This design was run with a modified .lib file in place of the original IHP SG13G2 PDK's. Gate delays, capacitances and power were changed (see the excerpt below), so these are not the results of the original IHP SG13G2. The PDK's .lef, .gds and wire RC files are unchanged.

`config.mk`:
```
export PLATFORM = ihp-sg13g2
export DESIGN_NAME = io_switch_cfg_loader
export DESIGN_NICKNAME = d
export VERILOG_FILES = /design/src/rtl/io_switch_cfg_loader.sv
export SDC_FILE = /design/constraint.sdc
export NUM_CORES = 1
export LEC_CHECK = 0
export ABC_AREA = 0
export BUFFER_PORTS_ARGS = -buffer_cell sg13g2_buf_2
export CORE_ASPECT_RATIO = 0.5
export CORE_MARGIN = 20
export CORE_UTILIZATION = 50
export DETAILED_ROUTE_END_ITERATION = 7
export LIB_FILES = /design/modified/sg13g2_stdcell_typ_1p20V_25C.lib
export PLACE_DENSITY = 0.79
export REMOVE_ABC_BUFFERS = 1
export SLEW_MARGIN = 20
export SYNTH_ARGS = -nofsm -noshare
export SYNTH_HDL_FRONTEND = slang
export SYNTH_SLANG_ARGS = --single-unit
```
`constraint.sdc`:
```
create_clock -name clb_clk -period 2.1 [get_ports clb_clk]
set_input_delay 0.105 -clock clb_clk [delete_from_list [all_inputs] [get_ports clb_clk]]
set_output_delay 0.105 -clock clb_clk [all_outputs]
set_load 0.05 [all_outputs]
```
`src/rtl/io_switch_cfg_loader.sv`:
```
// Serial config loader: shifts in a PROG_W-bit word plus a 4-bit nibble-XOR checksum and commits it to prog only if the checksum matches.
// Latency: prog/cfg_done (or cfg_err) appear one cycle after the edge that samples the last checksum bit.
// Backpressure: none; the sender paces bits with cfg_valid, and cfg_valid=0 stalls the frame indefinitely.
module io_switch_cfg_loader #(
    parameter int PROG_W = 16   // multiple of 4, at least 4
) (
    input  logic              clb_clk,
    input  logic              clb_rst_n,
    input  logic              cfg_start,
    input  logic              cfg_valid,
    input  logic              cfg_din,
    output logic              cfg_busy,
    output logic              cfg_done,
    output logic              cfg_err,
    output logic              prog_loaded,
    output logic [PROG_W-1:0] prog
);

    localparam int CW = $clog2(PROG_W);

    typedef enum logic [1:0] {
        IDLE = 2'd0,
        DATA = 2'd1,
        CHK  = 2'd2,
        EVAL = 2'd3
    } state_t;

    state_t            state;
    logic [PROG_W-1:0] shadow;
    logic [CW-1:0]     bit_cnt;
    logic [3:0]        chk;
    logic [3:0]        exp_chk;

    // Expected checksum: XOR of every nibble of the shifted-in word.
    always_comb begin
        exp_chk = 4'h0;
        for (int i = 0; i < PROG_W / 4; i++) begin
            exp_chk = exp_chk ^ shadow[i*4 +: 4];
        end
    end

    // Busy is a pure decode of the state register, so it stays glitch-free.
    assign cfg_busy = (state != IDLE);

    // Frame FSM; prog is written only from EVAL so a partial word never leaks out.
    always_ff @(posedge clb_clk or negedge clb_rst_n) begin
        if (!clb_rst_n) begin
            state       <= IDLE;
            shadow      <= '0;
            bit_cnt     <= '0;
            chk         <= 4'h0;
            prog        <= '0;
            prog_loaded <= 1'b0;
            cfg_done    <= 1'b0;
            cfg_err     <= 1'b0;
        end else begin
            cfg_done <= 1'b0;
            cfg_err  <= 1'b0;
            case (state)
                IDLE: begin
                    if (cfg_start) begin
                        state   <= DATA;
                        shadow  <= '0;
                        bit_cnt <= '0;
                        chk     <= 4'h0;
                    end
                end
                DATA: begin
                    if (cfg_start) begin
                        // Abort and restart; the bit presented with start is dropped.
                        shadow  <= '0;
                        bit_cnt <= '0;
                        chk     <= 4'h0;
                    end else if (cfg_valid) begin
                        shadow <= {shadow[PROG_W-2:0], cfg_din};
                        if (bit_cnt == CW'(PROG_W - 1)) begin
                            bit_cnt <= '0;
                            state   <= CHK;
                        end else begin
                            bit_cnt <= bit_cnt + 1'b1;
                        end
                    end
                end
                CHK: begin
                    if (cfg_start) begin
                        state   <= DATA;
                        shadow  <= '0;
                        bit_cnt <= '0;
                        chk     <= 4'h0;
                    end else if (cfg_valid) begin
                        chk <= {chk[2:0], cfg_din};
                        if (bit_cnt == CW'(3)) begin
                            bit_cnt <= '0;
                            state   <= EVAL;
                        end else begin
                            bit_cnt <= bit_cnt + 1'b1;
                        end
                    end
                end
                EVAL: begin
                    // A start arriving here is ignored; evaluation always completes.
                    if (chk == exp_chk) begin
                        prog        <= shadow;
                        prog_loaded <= 1'b1;
                        cfg_done    <= 1'b1;
                    end else begin
                        cfg_err <= 1'b1;
                    end
                    state <= IDLE;
                end
                default: state <= IDLE;
            endcase
        end
    end

endmodule

```
`ihp-sg13g2_excerpts/config.mk`:
```
# Some lines of ihp-sg13g2/config.mk
# The design's config.mk overrides what is set with ?=.
export DONT_USE_CELLS += \
sg13g2_lgcp_1 \
sg13g2_sighold \
sg13g2_slgcp_1 \
sg13g2_dfrbp_2
export IO_PLACER_V ?= Metal2
export IO_PLACER_H ?= Metal3
export CORE_MARGIN ?= 17.5
export PLACE_DENSITY ?= 0.65
export MIN_ROUTING_LAYER    ?= Metal2
export MAX_ROUTING_LAYER    ?= Metal5
```
`ihp-sg13g2_excerpts/tech.lef`:
```
# Some lines of ihp-sg13g2/lef/sg13g2_tech.lef
LAYER Metal1
  TYPE ROUTING ;
  DIRECTION HORIZONTAL ;
  PITCH 0.42 ;
  WIDTH 0.16 ;
END Metal1
LAYER Metal2
  TYPE ROUTING ;
  DIRECTION VERTICAL ;
  PITCH 0.48 ;
  WIDTH 0.20 ;
END Metal2
LAYER Metal3
  TYPE ROUTING ;
  DIRECTION HORIZONTAL ;
  PITCH 0.42 ;
  WIDTH 0.20 ;
END Metal3
LAYER Metal4
  TYPE ROUTING ;
  DIRECTION VERTICAL ;
  PITCH 0.48 ;
  WIDTH 0.20 ;
END Metal4
LAYER Metal5
  TYPE ROUTING ;
  DIRECTION HORIZONTAL ;
  PITCH 0.42 ;
  WIDTH 0.20 ;
END Metal5
# Some lines of ihp-sg13g2/lef/sg13g2_stdcell.lef
SITE CoreSite
  CLASS CORE ;
  SIZE 0.48 BY 3.78 ;
END CoreSite
```
`ihp-sg13g2_excerpts/setRC.tcl`:
```
# Some lines of ihp-sg13g2/setRC.tcl
# kohm/um and pF/um, for estimates until the routed wires are extracted.
set_layer_rc -layer Metal2 -resistance 2.53519E-03 -capacitance 1.69121E-04
set_layer_rc -layer Metal3 -resistance 1.54329E-03 -capacitance 1.82832E-04
set_layer_rc -layer Metal4 -resistance 6.31424E-04 -capacitance 1.66454E-04
set_layer_rc -layer Metal5 -resistance 6.84051E-04 -capacitance 8.57431E-05
set_wire_rc -signal -resistance 2.07259E-03 -capacitance 1.73072E-04
set_wire_rc -clock -resistance 2.48603E-03 -capacitance 1.44812E-04
```
`ihp-sg13g2_excerpts/modified/cells.lib`:
```
/* Modified .lib (not the original IHP SG13G2 values) */
/* Excerpt of the modified library that the flow read. It holds, for a selection of cell families,
   the type with the most instances after synthesis of run 1. It also covers part of the worst setup
   path after layout of run 1. Delay tables are given for some arcs of that path, cut to the rows
   and columns near its slews and loads. Of an arc's conditions, only those that set its delay on
   the path are kept. The other tables are samples, cut to their first index points. Other cells,
   attributes and tables are omitted. */
/* /design/modified/sg13g2_stdcell_typ_1p20V_25C.lib (modified) */
library (sg13g2_stdcell_typ_1p20V_25C) {
  delay_model : table_lookup;
  capacitive_load_unit (1,pf);
  leakage_power_unit : "1pW";
  time_unit : "1ns";
  voltage_unit : "1V";
  input_threshold_pct_fall : 50;
  input_threshold_pct_rise : 50;
  nom_voltage : 1.2;
  output_threshold_pct_fall : 50;
  output_threshold_pct_rise : 50;
  slew_lower_threshold_pct_fall : 20;
  slew_lower_threshold_pct_rise : 20;
  slew_upper_threshold_pct_fall : 80;
  slew_upper_threshold_pct_rise : 80;
  power_lut_template (POWER_7x7ds1) {
    variable_1 : input_transition_time;
    variable_2 : total_output_net_capacitance;
  }
  lu_table_template (TIMING_DELAY_7x7ds1) {
    variable_1 : input_net_transition;
    variable_2 : total_output_net_capacitance;
  }
  power_lut_template (passive_POWER_7x1ds1) {
    variable_1 : input_transition_time;
  }
  cell (sg13g2_a22oi_1) {
    area : 10.8486;
    cell_leakage_power : 143.031;
    pin (Y) {
      direction : "output";
      function : "!((A1*A2)+(B1*B2))";
      max_capacitance : 0.3;
      timing () {
        related_pin : "A1";
        timing_sense : negative_unate;
        timing_type : combinational;
        cell_rise (TIMING_DELAY_7x7ds1) {
          index_1 ("0.0186, 0.0966");
          index_2 ("0.001, 0.0234");
          values ( \
            "0.0681349, 0.233793", \
            "0.103355, 0.275759" \
          );
        }
      }
    }
    pin (A1) {
      direction : "input";
      capacitance : 0.0026691;
    }
    pin (A2) {
      direction : "input";
      capacitance : 0.00266229;
    }
    pin (B1) {
      direction : "input";
      capacitance : 0.00261257;
    }
    pin (B2) {
      direction : "input";
      capacitance : 0.00259324;
    }
  }
  cell (sg13g2_and2_1) {
    area : 9.072;
    cell_leakage_power : 112.84;
    pin (X) {
      direction : "output";
      function : "(A*B)";
      max_capacitance : 0.3;
      timing () {
        related_pin : "A";
        timing_sense : positive_unate;
        timing_type : combinational;
        cell_rise (TIMING_DELAY_7x7ds1) {
          index_1 ("0.0186, 0.0966");
          index_2 ("0.001, 0.0234, 0.039");
          values ( \
            "0.0609937, 0.124275, 0.164482", \
            "0.0906082, 0.154785, 0.194922" \
          );
        }
      }
    }
    pin (A) {
      direction : "input";
      capacitance : 0.00183064;
    }
    pin (B) {
      direction : "input";
      capacitance : 0.00182601;
    }
  }
  cell (sg13g2_buf_1) {
    area : 7.2576;
    cell_leakage_power : 77.2219;
    pin (X) {
      direction : "output";
      function : "A";
      max_capacitance : 0.3;
      timing () {
        related_pin : "A";
        timing_sense : positive_unate;
        timing_type : combinational;
        cell_fall (TIMING_DELAY_7x7ds1) {
          index_1 ("0.0966, 0.174");
          index_2 ("0.0234, 0.039");
          values ( \
            "0.154928, 0.193023", \
            "0.178176, 0.216389" \
          );
        }
      }
    }
    pin (A) {
      direction : "input";
      capacitance : 0.00181071;
    }
  }
  cell (sg13g2_dfrbpq_1) {
    area : 48.9888;
    cell_leakage_power : 377.782;
    pin (Q) {
      direction : "output";
      function : "IQ";
      max_capacitance : 0.3;
      timing () {
        related_pin : "CLK";
        timing_sense : non_unate;
        timing_type : rising_edge;
        cell_rise (TIMING_DELAY_7x7ds1) {
          index_1 ("0.0186, 0.0966");
          index_2 ("0.001, 0.0234, 0.039");
          values ( \
            "0.207895, 0.294669, 0.35228", \
            "0.257864, 0.345404, 0.403168" \
          );
        }
      }
    }
    pin (CLK) {
      direction : "input";
      capacitance : 0.00296356;
      internal_power () {
        rise_power (passive_POWER_7x1ds1) {
          index_1 ("0.0186, 0.0966");
          values ( \
            "0.00950025, 0.00916803" \
          );
        }
      }
    }
    pin (D) {
      direction : "input";
      capacitance : 0.00151899;
    }
    pin (RESET_B) {
      direction : "input";
      capacitance : 0.00544273;
    }
    ff (IQ,IQN) {
      clear : "RESET_B'";
      clocked_on : "CLK";
      next_state : "D";
    }
  }
  cell (sg13g2_inv_1) {
    area : 5.4432;
    cell_leakage_power : 69.3035;
    pin (Y) {
      direction : "output";
      function : "!(A)";
      max_capacitance : 0.3;
      timing () {
        related_pin : "A";
        timing_sense : negative_unate;
        timing_type : combinational;
        cell_rise (TIMING_DELAY_7x7ds1) {
          index_1 ("0.0186, 0.0966, 0.174");
          index_2 ("0.001, 0.0234");
          values ( \
            "0.0339318, 0.14008", \
            "0.0657251, 0.210175", \
            "0.0816078, 0.265699" \
          );
        }
      }
    }
    pin (A) {
      direction : "input";
      capacitance : 0.00209324;
    }
  }
  cell (sg13g2_mux2_1) {
    area : 18.144;
    cell_leakage_power : 298.07;
    pin (X) {
      direction : "output";
      function : "(!S*A0)+(S*A1)";
      max_capacitance : 0.3;
    }
    pin (A0) {
      direction : "input";
      capacitance : 0.00208541;
    }
    pin (A1) {
      direction : "input";
      capacitance : 0.00216346;
    }
    pin (S) {
      direction : "input";
      capacitance : 0.00378773;
    }
  }
  cell (sg13g2_mux2_2) {
    area : 19.9584;
    pin (X) {
      direction : "output";
      function : "(!S*A0)+(S*A1)";
      max_capacitance : 0.6;
      timing () {
        related_pin : "S";
        timing_sense : positive_unate;
        timing_type : combinational;
        when : "(!A0 * A1)";
        cell_fall (TIMING_DELAY_7x7ds1) {
          index_1 ("0.0186, 0.0966, 0.174");
          index_2 ("0.001, 0.0468");
          values ( \
            "0.155231, 0.249718", \
            "0.192936, 0.287416", \
            "0.221978, 0.31772" \
          );
        }
      }
    }
    pin (A0) {
      direction : "input";
      capacitance : 0.00207906;
    }
    pin (A1) {
      direction : "input";
      capacitance : 0.00215645;
    }
    pin (S) {
      direction : "input";
      capacitance : 0.00378164;
    }
  }
  cell (sg13g2_nand2b_2) {
    area : 14.5152;
    pin (Y) {
      direction : "output";
      function : "!(!A_N*B)";
      max_capacitance : 0.6;
      timing () {
        related_pin : "B";
        timing_sense : negative_unate;
        timing_type : combinational;
        cell_fall (TIMING_DELAY_7x7ds1) {
          index_1 ("0.174, 0.3294");
          index_2 ("0.001, 0.0468");
          values ( \
            "0.0855456, 0.292882", \
            "0.108084, 0.373037" \
          );
        }
      }
    }
    pin (A_N) {
      direction : "input";
      capacitance : 0.00164976;
    }
    pin (B) {
      direction : "input";
      capacitance : 0.00421174;
    }
  }
  cell (sg13g2_nand3_1) {
    area : 9.072;
    cell_leakage_power : 117.699;
    pin (Y) {
      direction : "output";
      function : "!(A*B*C)";
      max_capacitance : 0.3;
    }
    pin (A) {
      direction : "input";
      capacitance : 0.00215983;
    }
    pin (B) {
      direction : "input";
      capacitance : 0.00225712;
    }
    pin (C) {
      direction : "input";
      capacitance : 0.00223438;
    }
  }
  cell (sg13g2_nor2_1) {
    area : 7.2576;
    cell_leakage_power : 103.654;
    pin (Y) {
      direction : "output";
      function : "!(A+B)";
      max_capacitance : 0.3;
    }
    pin (A) {
      direction : "input";
      capacitance : 0.00328393;
    }
    pin (B) {
      direction : "input";
      capacitance : 0.00315258;
    }
  }
  cell (sg13g2_nor4_2) {
    area : 21.7728;
    pin (Y) {
      direction : "output";
      function : "!(A+B+C+D)";
      max_capacitance : 0.6;
      timing () {
        related_pin : "D";
        timing_sense : negative_unate;
        timing_type : combinational;
        cell_rise (TIMING_DELAY_7x7ds1) {
          index_1 ("0.0966, 0.174");
          index_2 ("0.001, 0.0468, 0.078");
          values ( \
            "0.0839411, 0.354565, 0.534427", \
            "0.101278, 0.381051, 0.560739" \
          );
        }
      }
    }
    pin (A) {
      direction : "input";
      capacitance : 0.00621959;
    }
    pin (B) {
      direction : "input";
      capacitance : 0.00617453;
    }
    pin (C) {
      direction : "input";
      capacitance : 0.00612582;
    }
    pin (D) {
      direction : "input";
      capacitance : 0.00597669;
    }
  }
  cell (sg13g2_o21ai_1) {
    area : 9.072;
    cell_leakage_power : 108.91;
    pin (Y) {
      direction : "output";
      function : "!((A1+A2)*B1)";
      max_capacitance : 0.3;
      timing () {
        related_pin : "A1";
        timing_sense : negative_unate;
        timing_type : combinational;
        cell_rise (TIMING_DELAY_7x7ds1) {
          index_1 ("0.0186, 0.0966");
          index_2 ("0.001, 0.0234, 0.039");
          values ( \
            "0.0715204, 0.239281, 0.354153", \
            "0.102023, 0.273954, 0.389129" \
          );
        }
      }
      internal_power () {
        related_pin : "B1";
        rise_power (POWER_7x7ds1) {
          index_1 ("0.0186, 0.0966");
          index_2 ("0.001, 0.0234, 0.039");
          values ( \
            "0.00220946, 0.00287948, 0.00286953", \
            "0.00200937, 0.00257155, 0.00262239" \
          );
        }
      }
    }
    pin (A1) {
      direction : "input";
      capacitance : 0.00343898;
    }
    pin (A2) {
      direction : "input";
      capacitance : 0.00340741;
    }
    pin (B1) {
      direction : "input";
      capacitance : 0.00327382;
    }
  }
  cell (sg13g2_or2_1) {
    area : 9.072;
    cell_leakage_power : 156.257;
    pin (X) {
      direction : "output";
      function : "(A+B)";
      max_capacitance : 0.3;
      timing () {
        related_pin : "A";
        timing_sense : positive_unate;
        timing_type : combinational;
        cell_rise (TIMING_DELAY_7x7ds1) {
          index_1 ("0.0186, 0.0966");
          index_2 ("0.001, 0.0234, 0.039");
          values ( \
            "0.0496027, 0.10766, 0.145881", \
            "0.0823068, 0.140825, 0.179092" \
          );
        }
      }
    }
    pin (A) {
      direction : "input";
      capacitance : 0.00212313;
    }
    pin (B) {
      direction : "input";
      capacitance : 0.00197552;
    }
  }
  cell (sg13g2_xnor2_1) {
    area : 14.5152;
    cell_leakage_power : 225.93;
    pin (Y) {
      direction : "output";
      function : "!(A^B)";
      max_capacitance : 0.3;
      timing () {
        related_pin : "B";
        timing_sense : positive_unate;
        timing_type : combinational;
        when : "A";
        cell_rise (TIMING_DELAY_7x7ds1) {
          index_1 ("0.174, 0.3294");
          index_2 ("0.001, 0.0234, 0.039");
          values ( \
            "0.180085, 0.282538, 0.346789", \
            "0.224713, 0.330861, 0.394803" \
          );
        }
      }
      internal_power () {
        related_pin : "B";
        rise_power (POWER_7x7ds1) {
          index_1 ("0.0186, 0.0966");
          index_2 ("0.001, 0.0234, 0.039");
          values ( \
            "0.00548872, 0.0054659, 0.00534138", \
            "0.00525605, 0.00536483, 0.0053384" \
          );
        }
      }
    }
    pin (A) {
      direction : "input";
      capacitance : 0.00460987;
    }
    pin (B) {
      direction : "input";
      capacitance : 0.00417241;
    }
  }
}
```
# results with the modified .lib
# The excerpt's cells in the synthesized netlist of run 1
# synth_cells_by_type
cell_type	n	total_area_um2
dfrbpq_1	45	2204.5
inv_1	29	157.9
o21ai_1	22	199.6
xnor2_1	16	232.2
nand3_1	16	145.2
a22oi_1	14	151.9
mux2_1	11	199.6
buf_1	11	79.8
mux2_2	8	159.7
nor2_1	5	36.3
and2_1	2	18.1
or2_1	2	18.1
nor4_2	1	21.8
nand2b_2	1	14.5
types not in the excerpt (10)	26	292.1
all cells	209	3931.3

# Worst setup path after layout of run 1, arc by arc
# Extracted parasitics: loads include the wires, and delays are computed at the effective capacitance, not at the whole load.
# layout_launch
path_type	register -> register
launch_clk_at_ns	0.2449
# layout_path_arcs
cell_type	arc	edges	wire_delay_in_ns	input_slew_ns	fanout	load_pF	cell_delay_ns
dfrbpq_1	CLK->Q	rise->rise	0.0000	0.0489	4	0.0208	0.3042
xnor2_1	A->Y	rise->rise	0.0003	0.1220	1	0.0109	0.2215
xnor2_1	B->Y	rise->rise	0.0002	0.1835	1	0.0067	0.2087
xnor2_1	B->Y	rise->fall	0.0001	0.1574	1	0.0114	0.1993
nor4_2	D->Y	fall->rise	0.0001	0.1344	2	0.0139	0.1700
nand2b_2	B->Y	rise->fall	0.0002	0.1753	6	0.0251	0.1946
buf_1	A->X	fall->fall	0.0004	0.1565	8	0.0365	0.2048
mux2_2	S->X	fall->fall	0.0003	0.1298	1	0.0038	0.2112
# layout_capture
arrival_time_ns	1.9608
t_required_ns	2.1870
setup_slack_ns	0.2261

# results with the modified .lib
==> out/metrics.cfg, run 1 <==
[worst_hold_path]
hold_depth=3
hp-start=cfg_din
min_path_type=in2reg
hold_end=shadow[0]

[timing]
setup_ws_ns=0.226
slew_violations=0
worst_pin_slew_ns=0.410
drv_fanout=0
max_freq_ghz=0.534
hold_violations=0
finalSetupViolCount=0
hold_ws_ns=0.0802
fin_setup_tns_ns=0
finalCritPeriodShare=0.892
finalCriticalPeriod_ns=1.87
rsz0062_at_grt=false
relSlewSlack=0.836
finClkSkew_ns=0.00542

[final_layout]
diodes=0
num-fill-cells=357
drive_gt1_frac=0.182
synthToLayoutAreaGrowth_pct=11.0
final_nets=262
final_util=0.617

[floorplanning]
boundaryPins=25
initial_utilization=0.556
coreArea_sq_um=7080
rows=15
die_h_microns=103
nWellTaps=0
die_area_sq_um=17000
die_w_microns=165

[cts]
cts-root-buf=buf_4
clk_pin_slew_ns=0.05
cts_tree=done
clock_latency_ns=0.25
ctsResizeCount=0
cts_inserted_buffers=9
cts_hold_buf=0
clock-sinks=45
clockBufferDepth=2
cts_htree_levels=3

[yosys]
netlist_area_sq_um=3930
ys_seq_area_frac=0.561
yosys_warnings=1
synth_seq_cells=45
synth_cell_types=24
synth_ff_type=dfrbpq_1
synthCells=209
syn_avg_cell_area_sq_um=18.8

[worst_setup_path]
slowest_stage=dfrbpq_1
r2r_start=shadow[7]
r2r-end=prog[4]
start_kind=register
cp_num_buf_inv=1
path_class=reg2reg
end_kind=register
crit_required_ns=2.19
cp_top_family=XOR/XNOR gates
r2r_slack_ns=0.23
path_max_fanout=8
critPathMaxStageDelay_ns=0.30
cp_common_cell=xnor2_1
arrival_ns=1.96
path_cells=xnor2_1, xnor2_1, xnor2_1, nor4_2, nand2b_2, buf_1, mux2_2
worst_r2r_path_depth=7

[routing]
drc=0
dr_total_vias=1537
routedWlPerCell_microns=24.3
routed_via_density=5.96
postRouteAntennaNets=0
first_pass_iters=4
initialDrtViolationCount=103
wl_mm=6.26

[run_status]
outcome=finished, final reports clean

[power_and_ir_drop]
ir_drop_v=0.00332
finalPower_mw=1.44
leakage_nw=173
power_density_nw_per_um2=330

[global_route]
overflow=0
first_global_vias=1620
grt_pass1_wl_mm=10.4
grt_max_degree=9
track_usage=0.0543
antenna_found_initial=0

[job]
maxCapViolCount=0

[place]
io_buffers=24
place_ws_ns=0.182
hpwl_mm=4.80
place.gp.congestion=0.479

==> registers in the layout, indices dropped and copies added (netlist names) <==
register,count
bit_cnt,4
prog_loaded,1
chk,4
shadow,16
cfg_err,1
prog,16
cfg_done,1
state,2
==> cell families after synthesis <==
| family | Yosys count | share of synthesized area |
|---|---|---|
| AOI/OAI and AO/OA | 42 | 0.104 |
| xor gates and xnor gates | 16 | 0.0591 |
| buffers and inverters | 42 | 0.0780 |
| DFF | 45 | 0.561 |
| muxes | 19 | 0.0914 |
| and+or+nand+nor | 45 | 0.107 |
==> synthesized netlist by cell type, types with 2 or more instances <==
cell type  instances  area (sq um)
a21oi_1            5          45.4
a22oi_1           14           152
and2_1             2          18.1
buf_1             11          79.8
dfrbpq_1          45          2200
inv_1             29           158
mux2_1            11           200
mux2_2             8           160
nand2_1            6          43.5
nand2b_1           4          36.3
nand3_1           16           145
nand4_1            3          32.7
nor2_1             5          36.3
nor3_1             3          27.2
o21ai_1           22           200
or2_1              2          18.1
xnor2_1           16           232
==> cell type report <==
class	instances	area [sq um]	share of cell area
flip-flops and latches	45	2200	0.505
repair buffers	50	408	0.0935
multi-input cells	122	1420	0.325
clock buffers	12	174	0.0399
inverters	29	158	0.0362
==> routing by layer <==
layer   wire length, microns  GRT usage  vias up  share of wire
Metal4                    64          0        0          0.010
Metal2                  3420      0.130      683           0.55
Metal3                  2780     0.0912       14           0.44
Metal1                     -          -      840              -
Metal5                     0          0        -              0
==> placed cells by master (no fill, tap or decap) <==
| master | Yosys | final |
|---|---|---|
| nand2b_2 | 1 | 1 |
| o21ai_1 | 22 | 22 |
| buf_1 | 11 | 25 |
| and4_1 | 1 | 1 |
| mux2_2 | 8 | 8 |
| buf_2 | 0 | 25 |
| a21oi_1 | 5 | 5 |
| a21o_1 | 1 | 1 |
| nand2_1 | 6 | 6 |
| nand2b_1 | 4 | 4 |
| or2_1 | 2 | 2 |
| nand4_1 | 3 | 3 |
| nand3_1 | 16 | 16 |
| buf_4 | 0 | 12 |
| nor2_1 | 5 | 5 |
| nor4_2 | 1 | 1 |
| a22oi_1 | 14 | 14 |
| nor3_1 | 3 | 3 |
| dfrbpq_1 | 45 | 45 |
| xnor2_1 | 16 | 16 |
| nor4_1 | 1 | 1 |
| inv_1 | 29 | 29 |
| mux2_1 | 11 | 11 |
| and2_1 | 2 | 2 |
==> worst max path at each step <==
stage                           end  depth (start not counted)  slack (ns)      start
after floorplan           shadow[0]                          4        0.27   state[0]
after global placement      prog[4]                          7        0.33  shadow[4]
after detailed placement    prog[4]                          7        0.18  shadow[4]
after CTS                   prog[4]                          7        0.16  shadow[4]
after global routing        prog[4]                          7        0.08  shadow[4]
final                       prog[4]                          7        0.23  shadow[7]
==> worst register-to-register path: cells and delay by family, from the launching register on <==
kind                      cells  stage delay, ns
xor gates and xnor gates      3            0.63
and+or+nand+nor               2            0.36
DFF                           1            0.30
buffers and inverters         1            0.21
muxes                         1            0.21
==> power breakdown <==
group,internal [mW],total [mW],switching [mW]
clock network,0.169,0.353,0.185
registers,1.01,1.02,0.00828
logic,0.0219,0.0719,0.0501
==> through the flow <==
stage,cells,cell area (sq um)
floorplan,196,3780
global placement,242,4160
detailed placement,242,4160
CTS,254,4340
global route,258,4370
finish,258,4370
==> repair_timing <==
action,CTS,global route
setup buffers,0,4
hold endpoints to repair,0,0
setup endpoints to repair,0,4
Power figures use the tool's default switching activity.
==> run 2, diff against run 1 <==
CORE_MARGIN = 24   (was 20)
clock period = 2 ns   (was 2.1 ns; I/O delays follow)
# results with the modified .lib
==> run 2 against run 1 <==
Effect of this change:
- flip-flop and latch count stayed put
- non-clock buffer count unchanged
- critical path depth unchanged
- via count grew 4.6%
- total power up 4.9%
- sequential share of layout area about the same
- global-route usage shrank 0.86 points
- count of clock-buffer cells in the layout did not move
==> out/metrics.cfg, run 2 (synthesis results as in run 1) <==
[run_status]
outcome=finished, final reports clean

[power_and_ir_drop]
power_density_nw_per_um2=346  ; +5.0%
ir_drop_v=0.00439  ; +32%
comb_power_share=0.051  ; about the same
pwr-share-clk=0.244  ; about the same
p_sw_mw=0.254  ; +4.4%
finalPower_mw=1.51  ; +4.9%
p_sw_frac=0.168  ; -0.000836
seq_power_share=0.705  ; about the same
leakage_nw=175  ; +1.2%
internal-power_mw=1.26  ; +5.0%

[timing]
hold_violations=0  ; unchanged
setup_ws_ns=0.219  ; -0.00695 ns
worst_pin_slew_ns=0.453  ; +0.0429 ns
finalCritPeriodShare=0.890  ; -0.00191
drv_fanout=0  ; unchanged
finClkSkew_ns=0.00433  ; -0.00109 ns
fin_setup_tns_ns=0  ; unchanged
max_freq_ghz=0.562  ; +5.2%
slew_violations=0  ; unchanged
relSlewSlack=0.819  ; -0.0171
rsz0062_at_grt=false
finalSetupViolCount=0  ; unchanged
finalCriticalPeriod_ns=1.78  ; -0.0931 ns

[floorplanning]
initial_utilization=0.554  ; -0.00213
boundaryPins=25  ; unchanged
coreArea_sq_um=7100  ; +0.38%
nWellTaps=0  ; unchanged
die_h_microns=111  ; +7.8%
rows=15  ; unchanged
die_w_microns=173  ; +4.8%
die_area_sq_um=19200  ; +13%

[final_layout]
multiInputGateArea_sq_um=1420  ; unchanged
final_common_cell=dfrbpq_1
synthToLayoutAreaGrowth_pct=11.0  ; about the same
drive_gt1_frac=0.178  ; -0.00388
final_cell_mix=45 x dfrbpq_1, 29 x inv_1, 26 x buf_1
num-fill-cells=350  ; -2.0%
final_util=0.614  ; -0.00262
final_cell_area_sq_um=4360  ; about the same
largestRegisters=prog x16, shadow x16
final_nets=262  ; unchanged
regArea_sq_um=2200  ; unchanged
diodes=0  ; unchanged

[worst_setup_path]
crit_required_ns=2.09  ; -0.10 ns
end_kind=register
critPathMaxStageDelay_ns=0.30  ; about the same
cp_num_buf_inv=1  ; unchanged
path_max_fanout=8  ; unchanged
start_kind=register
crit_start=shadow[4]
cp_top_family=XOR/XNOR gates
arrival_ns=1.87  ; -0.09 ns
cp_common_cell=xnor2_1
path_cells=xnor2_1, xnor2_1, xnor2_1, nor4_2, nand2b_2, buf_1, mux2_2
slowest_stage=dfrbpq_1
path_class=reg2reg
r2r_start=shadow[4]

[cts]
ctsResizeCount=0  ; unchanged
cts-root-buf=buf_4
cts_htree_levels=3  ; unchanged
cts_inserted_buffers=9  ; unchanged
cts_tree=done
clk_pin_slew_ns=0.05  ; about the same
clock_latency_ns=0.24  ; about the same
clockBufferDepth=2  ; unchanged
clock-sinks=45  ; unchanged

[job]
maxCapViolCount=0  ; unchanged

[place]
place_area_sq_um=4170  ; +0.13%
io_buffers=24  ; unchanged
place.gp.congestion=0.489  ; +2.2%
place_ws_ns=0.191  ; +0.00966 ns
hpwl_mm=4.79  ; -0.11%

[worst_hold_path]
min_path_type=in2reg
hp-start=cfg_din

[routing]
postRouteAntennaNets=0  ; unchanged
wl_mm=6.35  ; +1.4%
dr_total_vias=1607  ; +4.6%
initialDrtViolationCount=113  ; +9.7%
routedWlPerCell_microns=24.6  ; +1.4%
first_pass_iters=4  ; unchanged
routed_via_density=6.23  ; +4.6%
drc=0  ; unchanged

[global_route]
grt_max_degree=9  ; unchanged
first_global_vias=1626  ; +0.37%
overflow=0  ; unchanged
grt_pass1_wl_mm=10.2  ; -2.2%
track_usage=0.0457  ; -0.00856
antenna_found_initial=0  ; unchanged

-- run 2: cell count changes in the layout (fill, tap and decap cells not counted) --
cell / change
buf_2: -1
buf_1: +1
-- run 2: stage by stage --
step | hold WS [ns] | std cells
3_3_place_gp | 0.347 | 243
3_5_place_dp | 0.350 | 243
2_1_floorplan | 0.170 | 196
4_1_cts | 0.0856 | 255
6_report | 0.0932 | 258
5_1_grt | 0.0761 | 258
-- run 2: layout make-up --
cell class	count	share of cell area
sequential	45	0.505
multi-input combinational	122	0.326
timing repair buffer	50	0.0931
clock buffer	12	0.0399
inverter	29	0.0362
-- run 2: power by group through the flow --
| stage | logic [mW] | registers (mW) | clock network, mW |
|---|---|---|---|
| 2_1_floorplan | 0.0280 | 1.09 | 0 |
| 3_3_place_gp | 0.0734 | 1.08 | 0 |
| 3_5_place_dp | 0.0758 | 1.08 | 0 |
| 4_1_cts | 0.0765 | 1.07 | 0.377 |
| 5_1_grt | 0.0836 | 1.07 | 0.414 |
| 6_report | 0.0768 | 1.07 | 0.369 |
-- run 2: layer usage --
layer | global-route usage | vias to the layer above | wire length, microns
Metal1 | - | 837 | -
Metal2 | 0.114 | 735 | 3280
Metal3 | 0.0740 | 33 | 2940
Metal4 | 0 | 2 | 108
Metal5 | 0 | - | 20
-- run 2: what timing repair did --
item / 4_1_cts / 5_1_grt
endpoints found under the setup margin: 0 / 5
hold buffers: 0 / 0
setup buffers: 0 / 3
-- run 2: worst paths after layout --
check                      cells after the start  slack (ns)   endpoint
min in group asynchronous                      1        0.14     chk[1]
max                                            7        0.22    prog[3]
max in group asynchronous                      3        1.29    prog[5]
min reg2reg                                    1        0.41    prog[7]
min                                            3        0.09  shadow[0]
max reg2reg                                    7        0.22    prog[3]
-- run 2: worst reg2reg max path: stages (launching register included) --
cell	delay (ns)
dfrbpq_1	0.30
xnor2_1	0.18
xnor2_1	0.21
xnor2_1	0.19
nor4_2	0.21
nand2b_2	0.14
buf_1	0.19
mux2_2	0.21
==> run 3, diff against run 2 <==
CORE_ASPECT_RATIO = 0.9   (was 0.5)
# results with the modified .lib
==> run 3 against run 2 <==
Effect of this change:
- core utilization decreased by 2.8 points
- clock power hardly changed
- total power decreased by 0.38%
- worst hold slack got worse by 0.022 ns
- count of clock-buffer cells in the layout did not move
- flip-flop and latch count unchanged
- non-clock buffer count fell by 4
- setup slack improved by 0.058 ns
- critical endpoint is now prog[5]
- highest routed layer unchanged
==> out/metrics.cfg, run 3 (synthesis results as in run 1) <==
[run_status]
outcome=finished, final reports clean

[worst_setup_path]
r2r_start=shadow[4]
path_cells=xnor2_1, xnor2_1, xnor2_1, nor4_2, nand2b_2, buf_1, mux2_2
path_max_fanout=8  ; unchanged
crit_start=shadow[4]
end_kind=register
cp_num_buf_inv=1  ; unchanged
start_kind=register
path_class=reg2reg
cp_common_cell=xnor2_1
arrival_ns=1.81  ; -0.06 ns
crit_required_ns=2.09  ; about the same
cp_top_family=XOR/XNOR gates
critPathMaxStageDelay_ns=0.30  ; about the same
slowest_stage=dfrbpq_1

[routing]
postRouteAntennaNets=0  ; unchanged
wl_metal3_mm=2.60  ; -12%
wl_mm=5.95  ; -6.3%
first_pass_iters=4  ; unchanged
initialDrtViolationCount=78  ; -31%
metal2Wirelength_mm=3.15  ; -3.9%
wl_metal4_microns=154  ; +43%
drc=0  ; unchanged
routed_via_density=5.96  ; -4.3%
dr_total_vias=1514  ; -5.8%
routedWlPerCell_microns=23.4  ; -4.8%

[power_and_ir_drop]
power_density_nw_per_um2=347  ; +0.25%
ir_drop_v=0.00211  ; -52%
leakage_nw=192  ; +10%

[cts]
cts-root-buf=buf_4
clk_pin_slew_ns=0.05  ; about the same
cts_tree=done
clock-sinks=45  ; unchanged
ctsResizeCount=0  ; unchanged
cts_hold_buf=0  ; unchanged
clockBufferDepth=2  ; unchanged
cts_inserted_buffers=9  ; unchanged
clock_latency_ns=0.24  ; about the same
cts_setup_buffers=0  ; unchanged
cts_htree_levels=3  ; unchanged

[floorplanning]
die_h_microns=132  ; +19%
die_w_microns=141  ; -18%
die_area_sq_um=18700  ; -2.6%
coreArea_sq_um=7390  ; +4.1%
nWellTaps=0  ; unchanged
initial_utilization=0.532  ; -0.0216
rows=21  ; +6
boundaryPins=25  ; unchanged

[final_layout]
multiInputGateArea_sq_um=1420  ; unchanged
synthToLayoutAreaGrowth_pct=10.3
num-fill-cells=382  ; +9.1%
regArea_sq_um=2200  ; unchanged
final_cell_mix=45 x dfrbpq_1, 29 x inv_1, 25 x buf_2
final_common_cell=dfrbpq_1
final_nets=258  ; -1.5%
diodes=0  ; unchanged
drive_gt1_frac=0.185  ; +0.00674
largestRegisters=prog x16, shadow x16

[timing]
hold_ws_ns=0.0713  ; -0.0219 ns
max_freq_ghz=0.580  ; +3.3%
finalCriticalPeriod_ns=1.72  ; -0.0576 ns
finalCritPeriodShare=0.862  ; -0.0288
relSlewSlack=0.901  ; +0.0816
drv_fanout=0  ; unchanged
rsz0062_at_grt=false
fin_setup_tns_ns=0  ; unchanged
finalSetupViolCount=0  ; unchanged
worst_pin_slew_ns=0.249  ; -0.205 ns
finClkSkew_ns=0.00396  ; -0.000369 ns
hold_violations=0  ; unchanged
slew_violations=0  ; unchanged

[global_route]
grt_max_degree=9  ; unchanged
antenna_found_initial=0  ; unchanged
first_global_vias=1565  ; -3.8%
track_usage=0.0463  ; +0.000597
grt_pass1_wl_mm=9.58  ; -5.7%
overflow=0  ; unchanged

[place]
io_buffers=24  ; unchanged
hpwl_mm=4.65  ; -2.9%
place.gp.congestion=0.477  ; -2.4%

[worst_hold_path]
min_path_type=in2async

[job]
maxCapViolCount=0  ; unchanged

-- run 3: final timing paths --
path	end	slack (ns)	depth (start not counted)
worst max-delay path	prog[5]	0.28	7
worst min-delay path	prog_loaded	0.07	1
worst max register to register	prog[5]	0.28	7
worst min register to register	prog_loaded	0.40	1
max in group asynchronous	bit_cnt[2]	1.34	3
min in group clb_clk	shadow[0]	0.08	3
-- run 3: routing by layer --
| metal | up-vias | part of all wire | GRT usage |
|---|---|---|---|
| Metal5 | - | 0.0076 | 0 |
| Metal4 | 5 | 0.026 | 0 |
| Metal3 | 25 | 0.44 | 0.0730 |
| Metal2 | 651 | 0.53 | 0.117 |
| Metal1 | 833 | - | - |
-- run 3: final cells by class --
| cell class | count | share of cell area |
|---|---|---|
| Inverter | 29 | 0.0364 |
| Multi-Input combinational cell | 122 | 0.328 |
| Timing Repair Buffer | 46 | 0.0874 |
| Clock buffer | 12 | 0.0402 |
| Sequential cell | 45 | 0.508 |
-- run 3: power by group --
| group | total (mW) | internal [mW] | switching [mW] |
|---|---|---|---|
| combinational | 0.0731 | 0.0229 | 0.0502 |
| sequential | 1.07 | 1.06 | 0.00854 |
| clock | 0.366 | 0.177 | 0.189 |
| total | 1.51 | 1.26 | 0.248 |
-- run 3: stage by stage --
| step | instance area [sq um] | utilization | std cells | setup slack, ns | total power [mW] |
|---|---|---|---|---|---|
| finish | 4340 | 0.587 | 254 | 0.277 | 1.51 |
| global route | 4340 | 0.587 | 254 | 0.141 | 1.56 |
| CTS | 4340 | 0.587 | 254 | 0.247 | 1.52 |
| detailed placement | 4160 | 0.563 | 242 | 0.268 | 1.15 |
| global placement | 4160 | 0.563 | 242 | 0.289 | 1.15 |
| floorplan | 3780 | - | 196 | 0.172 | 1.12 |
